==> src/rtl/apb_slave_regs_if.sv <==
// APB completer-side bus bundle for apb_slave_regs.
//   psel/penable/paddr/pwrite/pwdata : driven by the APB requester (master modport)
//   prdata/pready/pslverr            : driven by the completer (slave modport)
//   pstrb                            : byte-lane write strobes, present only when
//                                      APB_SLV_PSTRB_EN is defined
interface apb_slave_regs_if #(
    parameter int unsigned ADDR_WIDTH = 12,
    parameter int unsigned DATA_WIDTH = 32
) ();
    logic                    psel;
    logic                    penable;
    logic [ADDR_WIDTH-1:0]   paddr;
    logic                    pwrite;
    logic [DATA_WIDTH-1:0]   pwdata;
    logic [DATA_WIDTH-1:0]   prdata;
    logic                    pready;
    logic                    pslverr;
`ifdef APB_SLV_PSTRB_EN
    logic [DATA_WIDTH/8-1:0] pstrb;

    modport master (
        output psel, penable, paddr, pwrite, pwdata, pstrb,
        input  prdata, pready, pslverr
    );
    modport slave (
        input  psel, penable, paddr, pwrite, pwdata, pstrb,
        output prdata, pready, pslverr
    );
`else
    modport master (
        output psel, penable, paddr, pwrite, pwdata,
        input  prdata, pready, pslverr
    );
    modport slave (
        input  psel, penable, paddr, pwrite, pwdata,
        output prdata, pready, pslverr
    );
`endif
endinterface

==> src/rtl/apb_slave_regs.sv <==
// APB completer register bank with programmable wait states.
// Register 0 is a read-only ID; registers 1..NUM_REGS-1 are read/write.
// Illegal accesses (misaligned, out of range, write to ID) answer with pslverr.
// Optional feature macro: APB_SLV_PSTRB_EN adds per-byte write strobes (apb.pstrb).
// Ports:
//   hclk     : clock
//   hreset_n : asynchronous active-low reset
//   apb      : APB completer bus (slave modport of apb_slave_regs_if)
//   reg_out  : flat register contents, reg k at [k*DATA_WIDTH +: DATA_WIDTH]
module apb_slave_regs #(
    parameter int unsigned           DATA_WIDTH  = 32,
    parameter int unsigned           ADDR_WIDTH  = 12,
    parameter int unsigned           NUM_REGS    = 8,
    parameter int unsigned           WAIT_CYCLES = 1,
    parameter logic [DATA_WIDTH-1:0] ID_VALUE    = 32'hA2B0_0001
) (
    input  logic                           hclk,
    input  logic                           hreset_n,
    apb_slave_regs_if.slave                apb,
    output logic [NUM_REGS*DATA_WIDTH-1:0] reg_out
);
    localparam int unsigned IdxW  = ADDR_WIDTH - 2;
    localparam int unsigned StrbW = DATA_WIDTH / 8;

    typedef enum logic [1:0] {StIdle, StWait, StReady} state_e;

    state_e                state_q, state_d;
    logic [3:0]            cnt_q, cnt_d;
    logic [ADDR_WIDTH-1:0] addr_q, addr_d;
    logic                  write_q, write_d;
    logic [DATA_WIDTH-1:0] wdata_q, wdata_d;
    logic                  pready_q, pready_d;
    logic                  pslverr_q, pslverr_d;
    logic [DATA_WIDTH-1:0] prdata_q, prdata_d;
    logic [StrbW-1:0]      wr_strb;
    logic                  commit;

    logic [DATA_WIDTH-1:0] regs_q [NUM_REGS-1:1];
    logic [DATA_WIDTH-1:0] rf     [NUM_REGS];

    logic [IdxW-1:0]       idx_d, idx_q;
    logic [DATA_WIDTH-1:0] rd_val;
    logic                  hit, err;

`ifdef APB_SLV_PSTRB_EN
    logic [StrbW-1:0] strb_q, strb_d;
    assign wr_strb = strb_q;
`else
    assign wr_strb = '1;
`endif

    // Register file view: slot 0 is the constant ID, the rest are flops.
    always_comb begin
        rf[0] = ID_VALUE;
        for (int k = 1; k < NUM_REGS; k++) rf[k] = regs_q[k];
    end

    for (genvar g = 0; g < NUM_REGS; g++) begin : g_reg_out
        assign reg_out[g*DATA_WIDTH +: DATA_WIDTH] = rf[g];
    end

    // Decode works on the next-cycle address so that a zero-wait transfer can
    // load prdata/pslverr straight from the setup phase.
    assign idx_d = addr_d[ADDR_WIDTH-1:2];
    assign idx_q = addr_q[ADDR_WIDTH-1:2];

    always_comb begin
        rd_val = '0;
        hit    = 1'b0;
        for (int k = 0; k < NUM_REGS; k++) begin
            if (idx_d == IdxW'(k)) begin
                rd_val = rf[k];
                hit    = 1'b1;
            end
        end
        err = (addr_d[1:0] != 2'b00) || !hit || (write_d && idx_d == '0);
    end

    always_comb begin
        state_d = state_q;
        cnt_d   = cnt_q;
        addr_d  = addr_q;
        write_d = write_q;
        wdata_d = wdata_q;
`ifdef APB_SLV_PSTRB_EN
        strb_d  = strb_q;
`endif
        commit  = 1'b0;

        unique case (state_q)
            StIdle: begin
                // penable without a preceding setup phase is ignored.
                if (apb.psel && !apb.penable) begin
                    addr_d  = apb.paddr;
                    write_d = apb.pwrite;
                    wdata_d = apb.pwdata;
`ifdef APB_SLV_PSTRB_EN
                    strb_d  = apb.pstrb;
`endif
                    cnt_d   = 4'(WAIT_CYCLES);
                    state_d = (WAIT_CYCLES == 0) ? StReady : StWait;
                end
            end
            StWait: begin
                if (!apb.psel) begin
                    cnt_d   = '0;
                    state_d = StIdle;
                end else begin
                    cnt_d = cnt_q - 4'd1;
                    if (cnt_q == 4'd1) state_d = StReady;
                end
            end
            StReady: begin
                commit  = apb.psel && apb.penable && write_q && !pslverr_q;
                cnt_d   = '0;
                state_d = StIdle;
            end
            default: state_d = StIdle;
        endcase

        pready_d  = (state_d == StReady);
        pslverr_d = pready_d && err;
        prdata_d  = (pready_d && !err && !write_d) ? rd_val : '0;
    end

    always_ff @(posedge hclk or negedge hreset_n) begin
        if (!hreset_n) begin
            state_q   <= StIdle;
            cnt_q     <= '0;
            addr_q    <= '0;
            write_q   <= 1'b0;
            wdata_q   <= '0;
            pready_q  <= 1'b0;
            pslverr_q <= 1'b0;
            prdata_q  <= '0;
`ifdef APB_SLV_PSTRB_EN
            strb_q    <= '0;
`endif
        end else begin
            state_q   <= state_d;
            cnt_q     <= cnt_d;
            addr_q    <= addr_d;
            write_q   <= write_d;
            wdata_q   <= wdata_d;
            pready_q  <= pready_d;
            pslverr_q <= pslverr_d;
            prdata_q  <= prdata_d;
`ifdef APB_SLV_PSTRB_EN
            strb_q    <= strb_d;
`endif
        end
    end

    always_ff @(posedge hclk or negedge hreset_n) begin
        if (!hreset_n) begin
            for (int k = 1; k < NUM_REGS; k++) regs_q[k] <= '0;
        end else if (commit) begin
            for (int k = 1; k < NUM_REGS; k++) begin
                if (idx_q == IdxW'(k)) begin
                    for (int b = 0; b < StrbW; b++) begin
                        if (wr_strb[b]) regs_q[k][b*8 +: 8] <= wdata_q[b*8 +: 8];
                    end
                end
            end
        end
    end

    assign apb.prdata  = prdata_q;
    assign apb.pready  = pready_q;
    assign apb.pslverr = pslverr_q;
endmodule

==> src/flat_wrapper.sv <==
// flat-port wrapper written by rule: the top's interface ports become plain ports
module apb_slave_regs_flat 
#(
    parameter int unsigned           DATA_WIDTH  = 32,
    parameter int unsigned           ADDR_WIDTH  = 12,
    parameter int unsigned           NUM_REGS    = 8,
    parameter int unsigned           WAIT_CYCLES = 1,
    parameter logic [DATA_WIDTH-1:0] ID_VALUE    = 32'hA2B0_0001
)
  (hclk, hreset_n, reg_out, apb_psel, apb_penable, apb_paddr, apb_pwrite, apb_pwdata, apb_prdata, apb_pready, apb_pslverr);
  apb_slave_regs_if #(.ADDR_WIDTH(ADDR_WIDTH), .DATA_WIDTH(DATA_WIDTH)) apb_i ();
  input  logic hclk;
  input  logic hreset_n;
  output logic [NUM_REGS*DATA_WIDTH-1:0] reg_out;
  input wire logic [$bits(apb_i.psel)-1:0] apb_psel;
  input wire logic [$bits(apb_i.penable)-1:0] apb_penable;
  input wire logic [$bits(apb_i.paddr)-1:0] apb_paddr;
  input wire logic [$bits(apb_i.pwrite)-1:0] apb_pwrite;
  input wire logic [$bits(apb_i.pwdata)-1:0] apb_pwdata;
  output wire logic [$bits(apb_i.prdata)-1:0] apb_prdata;
  output wire logic [$bits(apb_i.pready)-1:0] apb_pready;
  output wire logic [$bits(apb_i.pslverr)-1:0] apb_pslverr;
  assign apb_i.psel = apb_psel;
  assign apb_i.penable = apb_penable;
  assign apb_i.paddr = apb_paddr;
  assign apb_i.pwrite = apb_pwrite;
  assign apb_i.pwdata = apb_pwdata;
  assign apb_prdata = apb_i.prdata;
  assign apb_pready = apb_i.pready;
  assign apb_pslverr = apb_i.pslverr;
  apb_slave_regs #(.DATA_WIDTH(DATA_WIDTH), .ADDR_WIDTH(ADDR_WIDTH), .NUM_REGS(NUM_REGS), .WAIT_CYCLES(WAIT_CYCLES), .ID_VALUE(ID_VALUE)) u_core (.hclk(hclk), .hreset_n(hreset_n), .apb(apb_i), .reg_out(reg_out));
endmodule
==> config.mk <==
export PLATFORM = ihp-sg13g2
export DESIGN_NAME = apb_slave_regs_flat
export DESIGN_NICKNAME = d
export VERILOG_FILES = /design/src/rtl/apb_slave_regs_if.sv /design/src/rtl/apb_slave_regs.sv /design/src/flat_wrapper.sv
export SDC_FILE = /design/constraint.sdc
export NUM_CORES = 1
export LEC_CHECK = 0
export BUFFER_PORTS_ARGS = -buffer_cell sg13g2_buf_2
export CORE_MARGIN = 22
export CORE_UTILIZATION = 60
export CTS_BUF_LIST = sg13g2_buf_2 sg13g2_buf_4 sg13g2_buf_8
export DETAILED_ROUTE_END_ITERATION = 6
export PLACE_DENSITY = 0.95
export SKIP_LAST_GASP = 1
export SLEW_MARGIN = 30
export SYNTH_ARGS = -nofsm -noshare
export SYNTH_HDL_FRONTEND = slang
export SYNTH_SLANG_ARGS = --single-unit
==> constraint.sdc <==
create_clock -name hclk -period 2.25 [get_ports hclk]
set_input_delay 0.1125 -clock hclk [delete_from_list [all_inputs] [get_ports hclk]]
set_output_delay 0.1125 -clock hclk [all_outputs]
set_load 0.05 [all_outputs]
==> summary.md, run 1 <==
| Metric | Value |
|---|---|
| Outcome | complete, no violations |
| Netlist Area Pre-Place | between 0.02 and 0.03 mm² |
| Fmax | 451.8 MHz |
| Post-synthesis sequential area ratio | 60.04% |
| CP required | 2.41 ns |
| H-tree depth | 3 |
| Initial antenna violation count | 0 |
| Yosys top cell area share | 60.04% |
| Sw Ratio | 19.22% |
| Initial core utilization | ~61% |
| Max IR drop VDD | 4693 µV |
| Min-delay src | apb_pwdata[0] |
| Top cells by count, synth | dfrbpq_1 (308), mux2_1 (284), a22oi_1 (84), buf_1 (76), a21oi_1 (58) |
| Post-synth cell types | 37 |
| Final design utilization | 71.71% |
| GRT overflow | 0 |
| Yosys Warn Count | 1 |
| Max-cap violation count | 0 |
| Area Growth Syn to Fin | 16.88% |
| Synthesized area per cell | 22.83 µm² |
| Startpoint types | register |
| Die Ht | approximately 250 µm |
| Largest net degree at the start of global routing | 9 |
| Via/cell ratio | roughly 7.0 |
| Switching power | between 2 and 2.5 mW |
| Slew Limit Fails | 0 |
| Die X | 248.7 µm |
| Final setup fails | 0 |
| Sequential power share | 67.6% |
| Internal reg-to-reg setup slack | about 0.036 ns |
| Min-delay worst type | in -> reg |
| Layout Skew | 0.01213 ns |
| Antenna-violating nets left | 0 |
| CP max FO | 8 |
| Pint | 9.907 mW |
| Worst path slowest cell | nor3_1 |
| Maximum root-to-sink buffer count | 3 |
| Io pins | 339 |
| End of the worst hold path | u_core.wdata_q[0] |
| Fraction of layout cells with a size suffix above 1 | 25.91% |
| Total global-route track usage | 13.23% |
| FF-to-FF Start | u_core.addr_q[8] |
| Critical Path, Cell by Cell | or4_1 > nor3_1 > nand2_2 > nor3_1 > buf_1 > buf_1 > mux2_1 |
| Period utilization | 98.38% |
| Worst-Skew Late Latency | around 0.29 ns |
| Cell with the most instances after synthesis | dfrbpq_1 |
| Critical Path Stages | 7 |
| Final wirelength | 64.85 mm |
| CTS Root Cell | buf_8 |
| Max-fanout violation count | 0 |
| Synth Register Bits | 308 |
| Reg2Reg Depth | 7 |
| First-pass GRT wire length | 90.59 mm |
| Mapped Cells | 1101 |
| Arr. time, crit path | between 2 and 2.5 ns |
| Total leakage power | ~950 nW |
| Post_cts resized | 0 |
| CTS tree | built |
| # diodes | 0 |
| RePlAce Congestion | 0.5833 |
| Crit path launch | u_core.addr_q[8] |
| Synth Flop Type | dfrbpq_1 |
| Vias | between 10000 and 15000 |
| Hold buffer count at CTS | 10 |
| Die ar. | 0.06183 mm² |
| Clock transition at path regs | 0.03 ns |
| Min-Delay Path Depth | 2 |
| Reg-to-reg endpoint | u_core.reg_out[83] |
| Residual DRC | 0 |
| Top Family by Delay on Critical Path | simple AND/OR/NAND/NOR gates |
| First-pass iteration count of the detailed router | 5 |
| Clock power share | 24.1% |
| Clock sink total | around 310 |
| CTS Buf Count | 48 |
| Vias in the first global route | a little over 10000 |
| Comb power frac | 8.3% |
| Final Hold Viols | 0 |
| Crit Path Category | reg -> reg |
| Setup TNS | 0 ns |
| CP bufs+invs | 2 |
| Slowest Stage Delay on Critical Path | 0.44 ns |
| Site Rows | 53 |
| Worst Max-Slew Pin Slew | 0.5274 ns |
| IO buf count | ~310 |
| Pwr dens | 417.5 mW/mm² |
| Starting DRC count in detailed routing | 904 |
| Cell accounting for the most synthesized area | dfrbpq_1 |
| Total Nets Final | 1562 |
| CP endpoint kind | register |
| Worst rel slew slack | between 70% and 80% |
| Core ar. | 0.04097 mm² |
| Routed wire per std cell | 42.86 µm |
| Min Tclk post-route | 2.214 ns |
| HPWL Detailed | 50.14 mm |
| Tap cells | 0 |
| Top post-synthesis cells by area | dfrbpq_1 (60%), mux2_1 (21%), a22oi_1 (3.6%) |
| Post-CTS Setup Inserts | 0 |
[registers in the layout, indices dropped and copies added (netlist names)]
| signal | flops |
|---|---|
| u_core.apb.pslverr | 1 |
| u_core.apb.prdata | 32 |
| u_core.apb.pready | 1 |
| u_core.cnt_q | 4 |
| u_core.reg_out | 224 |
| u_core.addr_q | 12 |
| u_core.state_q | 1 |
| u_core.write_q | 1 |
| u_core.wdata_q | 32 |
[metrics by stage]
step                cells  worst slack, ns  power (mW)  hold WS, ns  instance area, µm²
floorplan            1131           0.6885       8.971       0.2095               25350
global placement     1445           0.2477       9.253       0.2883               27910
detailed placement   1445           0.1717       9.311       0.2861               27910
CTS                  1505           0.1331       12.18    0.0007660               29240
global route         1513        -0.004614       12.51     0.001170               29380
finish               1513          0.03645       12.26      0.01735               29380
[routing by layer]
metal   wire length, µm  vias to the layer above  track usage (%)  part of all wire (%)
Metal3            28170                      492            20.06                    43
Metal5               41                        -                0                 0.063
Metal1                -                     4927                -                     -
Metal2            33250                     5219            34.01                    51
Metal4             3391                       11           0.4469                   5.2
[worst max-delay path by stage]
| stage | slack [ns] | endpoint |
|---|---|---|
| finish | 0.04 | u_core.reg_out[83] |
| detailed placement | 0.17 | u_core.reg_out[79] |
| global placement | 0.25 | u_core.reg_out[82] |
| floorplan | 0.69 | u_core.apb.prdata[0] |
| global route | -0.005 | u_core.reg_out[79] |
| CTS | 0.13 | u_core.reg_out[86] |
[placed cells by master (no fill, tap or decap), drive strengths merged]
master	instances
a21o	3
and2	6
o21ai	14
dlygate4sd3	18
nand3	34
buf	506
mux2	285
nand2b	9
inv	8
and3	2
xor2	1
tiehi	7
tielo	25
nor2	13
nor3	8
nand4	3
or2	33
and4	2
or4	4
a21oi	69
nor2b	12
nand2	51
nor4	6
dfrbpq	308
a221oi	2
a22oi	84
[area by class of cell]
class | count | area (µm²)
tie cells | 32 | 232.2
clock buffers | 49 | 1156
inverters | 7 | 38.10
fillers | 1643 | 11590
repair buffers | 475 | 4208
multi-input cells | 641 | 8642
flip-flops and latches | 308 | 15090
clock inverters | 1 | 10.89
[power by group through the flow]
| stage | Combinational, mW | Clock [mW] | Sequential, mW |
|---|---|---|---|
| CTS | 0.984 | 2.92 | 8.28 |
| global route | 1.08 | 3.10 | 8.33 |
| floorplan | 0.933 | 0 | 8.04 |
| finish | 1.02 | 2.96 | 8.29 |
| global placement | 0.937 | 0 | 8.32 |
| detailed placement | 0.965 | 0 | 8.35 |
[cells by family after synthesis]
logic type / count (synthesis) / share of synthesized area (%)
compound gates: 172 / 7.128
simple gates: 183 / 6.606
other cells: 2 / 0.05776
xor+xnor: 1 / 0.05776
mux: 285 / 20.58
buf+inv: 150 / 5.523
flops: 308 / 60.04
No activity file was read; power rests on OpenSTA's default activity.
==> run 2, diff against run 1 <==
- MAX_ROUTING_LAYER: not set -> Metal4
- TNS_END_PERCENT: not set -> 100
==> summary.md, run 2 (synthesized netlist as in run 1, its figures left out) <==
| Metric | Value |
|---|---|
| Place WS | 0.1717 ns (unchanged) |
| Commonest non-fill, non-tap cells in the layout | buf_2 (316), dfrbpq_1 (308), mux2_1 (284), buf_1 (139), a22oi_1 (84) |
| CP endpoint kind | register |
| Min Tclk post-route | 2.212 ns (-0.001710 ns) |
| Clock transition at path regs | 0.03 ns (about the same) |
| First-pass GRT wire length | 90.73 mm (+0.16%) |
| Clock sink total | 308 (unchanged) |
| Site Rows | 53 (unchanged) |
| RePlAce Congestion | 0.7324 (+26%) |
| WHS | 0.01721 ns (-0.0001435 ns) |
| Residual DRC | 0 (unchanged) |
| CP required | 2.42 ns (about the same) |
| Number of flip-flops in the largest register | 224 (unchanged) |
| Fmax | 452.1 MHz (about the same) |
| Max-cap violation count | 0 (unchanged) |
| GRT overflow | 0 (unchanged) |
| # diodes | 0 (unchanged) |
| Die X | 248.7 µm (unchanged) |
| Starting DRC count in detailed routing | 949 (+5.0%) |
| Post-CTS Setup Inserts | 0 (unchanged) |
| Worst-Skew Late Latency | 0.29 ns (about the same) |
| Maximum root-to-sink buffer count | 3 (unchanged) |
| Unrepaired setup endpoints after global routing | no |
| Final design utilization | 71.71% (unchanged) |
| Io pins | 339 (unchanged) |
| CP bufs+invs | 2 (unchanged) |
| Final Hold Viols | 0 (unchanged) |
| Antenna-violating nets left | 0 (unchanged) |
| CTS Buf Count | 48 (unchanged) |
| Worst rel slew slack | 79.24% (+0.28 points) |
| Die Ht | 248.7 µm (unchanged) |
| Fraction of layout cells with a size suffix above 1 | 25.91% (unchanged) |
| Leading cell type in the layout, fill and taps excluded | buf_2 |
| CTS tree | built |
| Via/cell ratio | 7.010 (-0.40%) |
| Slowest Stage Delay on Critical Path | 0.44 ns (about the same) |
| Outcome | complete, no violations |
| Total leakage power | 951.9 nW (unchanged) |
| Initial core utilization | 61.35% (unchanged) |
| Worst path slowest cell | nor3_1 |
| Tap cells | 0 (unchanged) |
| Total power | 12.26 mW (about the same) |
| Period utilization | 98.30% (about the same) |
| PnR worst setup slack | 0.03816 ns (+0.001710 ns) |
| IO buf count | 306 (unchanged) |
| Setup TNS | 0 ns (unchanged) |
| Min-delay worst type | in -> reg |
| CP max FO | 7 (-1) |
| Max IR drop VDD | 4685 µV (-0.18%) |
| Worst Max-Slew Pin Slew | 0.5204 ns (-0.006955 ns) |
| HPWL Detailed | 50.14 mm (unchanged) |
| Vias in the first global route | 10380 (+0.38%) |
| Vias | 10610 (-0.40%) |
| Final setup fails | 0 (unchanged) |
| Crit Path Category | reg -> reg |
| Area Growth Syn to Fin | 16.88% (unchanged) |
| Internal reg-to-reg setup slack | 0.04 ns (about the same) |
| Core ar. | 0.04097 mm² (unchanged) |
| Pwr dens | 417.3 mW/mm² (about the same) |
| Layout Skew | 0.01165 ns (-0.0004826 ns) |
| CTS Root Cell | buf_8 |
| Total Nets Final | 1562 (unchanged) |
| Slew Limit Fails | 0 (unchanged) |
| H-tree depth | 3 (unchanged) |
| First-pass iteration count of the detailed router | 7 (+2) |
| Die ar. | 0.06183 mm² (unchanged) |
| Top Family by Delay on Critical Path | simple AND/OR/NAND/NOR gates |
| Max-fanout violation count | 0 (unchanged) |
| Initial antenna violation count | 0 (unchanged) |
| Final wirelength | 64.74 mm (-0.17%) |
| Arr. time, crit path | 2.38 ns (about the same) |
| Largest net degree at the start of global routing | 9 (unchanged) |
| Critical Path, Cell by Cell | or4_1 > nor3_1 > nand2_2 > nor3_1 > buf_1 > buf_1 > mux2_1 |
| Startpoint types | register |
| Total global-route track usage | 18.35% (+5.1 points) |
| Routed wire per std cell | 42.79 µm (-0.17%) |
[run 2: cell counts in the layout (fill, tap and decap cells not counted)]
No cell type changed its count.
[run 2: stage by stage]
stage          cell area [µm²]  std cells
3_5_place_dp             27910       1445
3_3_place_gp             27910       1445
4_1_cts                  29240       1505
2_1_floorplan            25350       1131
6_report                 29380       1513
5_1_grt                  29380       1513
[run 2: cell type report]
type                            count  area [µm²]
Fill cell                        1643       11590
Clock buffer                       49        1156
Multi-Input combinational cell    641        8642
Clock inverter                      1       10.89
Timing Repair Buffer              475        4208
Inverter                            7       38.10
Sequential cell                   308       15090
Tie cell                           32       232.2
[run 2: path summary, 6_finish.rpt]
path,from,end,depth (start not counted)
min,apb_pwdata[0],u_core.wdata_q[0],2
max,u_core.addr_q[8],u_core.reg_out[77],7
min in group asynchronous,hreset_n,u_core.reg_out[160],2
max in group asynchronous,hreset_n,u_core.reg_out[195],4
min reg2reg,u_core.cnt_q[3],u_core.cnt_q[3],1
max reg2reg,u_core.addr_q[8],u_core.reg_out[77],7
[run 2: timing repair]
| item | in CTS | in global routing |
|---|---|---|
| resized for setup | 0 | 0 |
| hold endpoints to repair | 10 | 8 |
| hold buffers | 10 | 8 |
[run 2: report_power, final]
| group | switching, mW | internal, mW | total, mW |
|---|---|---|---|
| clock | 1.35 | 1.61 | 2.96 |
| combinational | 0.596 | 0.413 | 1.01 |
| sequential | 0.407 | 7.88 | 8.29 |
[run 2: routing by layer]
| metal | GRT usage [%] | vias up | wire (µm) |
|---|---|---|---|
| Metal5 | - | - | 0 |
| Metal4 | 0.5107 | 0 | 3475 |
| Metal3 | 20.07 | 506 | 28120 |
| Metal2 | 33.98 | 5174 | 33140 |
| Metal1 | - | 4926 | - |
==> run 3, diff against run 2 <==
- CELL_PAD_IN_SITES_DETAIL_PLACEMENT: not set -> 0
- CELL_PAD_IN_SITES_GLOBAL_PLACEMENT: not set -> 1
- CORE_UTILIZATION: 60 -> 49
==> summary.md, run 3 (synthesized netlist as in run 1, its figures left out) <==
| Metric | Value |
|---|---|
| Outcome | complete, no violations |
| Vias in the first global route | 10510 (+1.2%) |
| Final Hold Viols | 0 (unchanged) |
| Worst rel slew slack | 84.30% (+5.1 points) |
| Routed wire per std cell | 42.86 µm (+0.16%) |
| CP max FO | 8 (+1) |
| Area Growth Syn to Fin | 17.80% |
| Internal reg-to-reg setup slack | 0.19 ns (+0.15 ns) |
| Total Nets Final | 1571 (+0.58%) |
| Final wirelength | 65.23 mm (+0.76%) |
| Initial antenna violation count | 0 (unchanged) |
| Clock power share | 24.1% (about the same) |
| Max-cap violation count | 0 (unchanged) |
| CTS Root Cell | buf_8 |
| Max-fanout violation count | 0 (unchanged) |
| Pint | 9.919 mW (+0.13%) |
| # diodes | 0 (unchanged) |
| Arr. time, crit path | 2.23 ns (-0.15 ns) |
| CP required | 2.42 ns (about the same) |
| Critical Path, Cell by Cell | nor2b_2 > and2_1 > buf_1 > buf_1 > buf_1 > o21ai_1 > buf_1 > buf_1 > a22oi_1 > a21oi_2 > or2_1 |
| Die Ht | 270.5 µm (+8.8%) |
| HPWL Detailed | 50.90 mm (+1.5%) |
| Starting DRC count in detailed routing | 653 (-31%) |
| CP bufs+invs | 5 (+3) |
| Antenna-violating nets left | 0 (unchanged) |
| Fraction of layout cells with a size suffix above 1 | 26.81% (+0.90 points) |
| Die ar. | 0.07316 mm² (+18%) |
| Post_cts resized | 0 (unchanged) |
| First-pass GRT wire length | 92.01 mm (+1.4%) |
| Metal4 usage | 0.3671% (-0.14 points) |
| Startpoint types | register |
| IO buf count | 306 (unchanged) |
| Core ar. | 0.05042 mm² (+23%) |
| Sw Ratio | 19.13% (-0.036 points) |
| Slowest Stage Delay on Critical Path | 0.24 ns (-0.20 ns) |
| Leading cell type in the layout, fill and taps excluded | buf_2 |
| Top Family by Delay on Critical Path | buffers and inverters |
| Number of flip-flops in the largest register | 224 (unchanged) |
| Setup TNS | 0 ns (unchanged) |
| CP endpoint kind | register |
| Min-delay worst type | in -> reg |
| Pwr dens | 414.4 mW/mm² (-0.69%) |
| Grt Metal2 use | 28.13% (-5.8 points) |
| Comb power frac | 8.5% (+0.3 points) |
| Initial core utilization | 49.85% (-12 points) |
| H-tree depth | 3 (unchanged) |
| Metal3 usage | 17.98% (-2.1 points) |
| Min Tclk post-route | 2.058 ns (-0.1534 ns) |
| Total power | 12.27 mW (about the same) |
| Total leakage power | 1512 nW (+59%) |
| Site Rows | 59 (+11%) |
| Max IR drop VDD | 7655 µV (+63%) |
| Period utilization | 91.49% (-6.8 points) |
| Commonest non-fill, non-tap cells in the layout | buf_2 (325), dfrbpq_1 (308), mux2_1 (284), buf_1 (122), a22oi_1 (84) |
| Unrepaired setup endpoints after global routing | no |
| CTS tree | built |
| Final setup fails | 0 (unchanged) |
| Vias | 10190 (-3.9%) |
| Worst path slowest cell | dfrbpq_1 |
| Fmax | 485.8 MHz (+7.5%) |
| Die X | 270.5 µm (+8.8%) |
| Worst-Skew Late Latency | 0.30 ns (about the same) |
| Post-CTS Setup Inserts | 0 (unchanged) |
| Maximum root-to-sink buffer count | 3 (unchanged) |
| Largest net degree at the start of global routing | 9 (unchanged) |
| GRT overflow | 0 (unchanged) |
| Via/cell ratio | 6.694 (-4.5%) |
| Clock transition at path regs | 0.03 ns (about the same) |
| Tap cells | 0 (unchanged) |
| Clock sink total | 308 (unchanged) |
| Io pins | 339 (unchanged) |
| RePlAce Congestion | 0.7279 (-0.61%) |
| Crit Path Category | reg -> reg |
| GRT busiest layer | Metal2 |
| Sequential power share | 67.5% (about the same) |
| CTS Buf Count | 48 (unchanged) |
| Most used cell, CP | buf_1 |
| Switching power | 2.347 mW (about the same) |
| Slew Limit Fails | 0 (unchanged) |
| Worst Max-Slew Pin Slew | 0.3938 ns (-0.1267 ns) |
| First-pass iteration count of the detailed router | 4 (-3) |
| Layout Skew | 0.01592 ns (+0.004272 ns) |
| Total global-route track usage | 15.70% (-2.6 points) |
| Residual DRC | 0 (unchanged) |
==> run 3: cell count changes in the layout (fill, tap and decap cells not counted), sizes merged <==
cell / previous run / this run
dlygate4sd3: 18 / 28
buf: 506 / 505
==> run 3: worst paths after layout <==
check | from | endpoint | depth (start not counted)
setup / recovery | u_core.apb.pready | u_core.apb.prdata[20] | 11
hold / removal | apb_pwdata[1] | u_core.wdata_q[1] | 2
setup reg to reg | u_core.apb.pready | u_core.apb.prdata[20] | 11
hold reg to reg | u_core.cnt_q[3] | u_core.cnt_q[3] | 1
max in group asynchronous | hreset_n | u_core.reg_out[220] | 5
min in group asynchronous | hreset_n | u_core.reg_out[239] | 1
==> run 3: power by group through the flow <==
stage | logic (mW) | registers, mW | clock network, mW
after floorplan | 0.933 | 8.04 | 0
after global placement | 0.973 | 8.32 | 0
after global routing | 1.12 | 8.32 | 3.15
after CTS | 1.01 | 8.26 | 2.95
after detailed placement | 0.989 | 8.34 | 0
final | 1.04 | 8.28 | 2.96
==> run 3: per-stage QoR <==
step	worst slack, ns	hold slack (ns)	std cells	util [%]	cell area, µm²
global placement	0.2879	0.2873	1444	55.50	27980
finish	0.1915	0.02023	1522	58.72	29610
CTS	0.2171	0.0008133	1511	58.36	29430
floorplan	0.6885	0.2095	1131	-	25350
global route	0.05281	0.0003604	1522	58.72	29610
detailed placement	0.2300	0.2912	1444	55.50	27980
==> run 3: area by class of cell <==
type                       count  area, µm²
fill                        2464      20810
sequential                   308      15090
multi-input combinational    641       8642
timing repair buffer         484       4440
clock buffer                  49       1156
tie                           32      232.2
inverter                       7      38.10
clock inverter                 1      10.89
==> run 3: timing repair <==
item                                   in CTS  in global routing
endpoints found under the hold margin      17                 11
hold buffers                               17                 11
setup endpoints to repair                   0                  0
==> run 3: metal layers <==
layer	share of wire (%)	wire, µm	up-vias
Metal1	-	-	4946
Metal2	52	34040	4950
Metal3	45	29170	292
Metal4	3.1	2025	0
Metal5	0	0	-
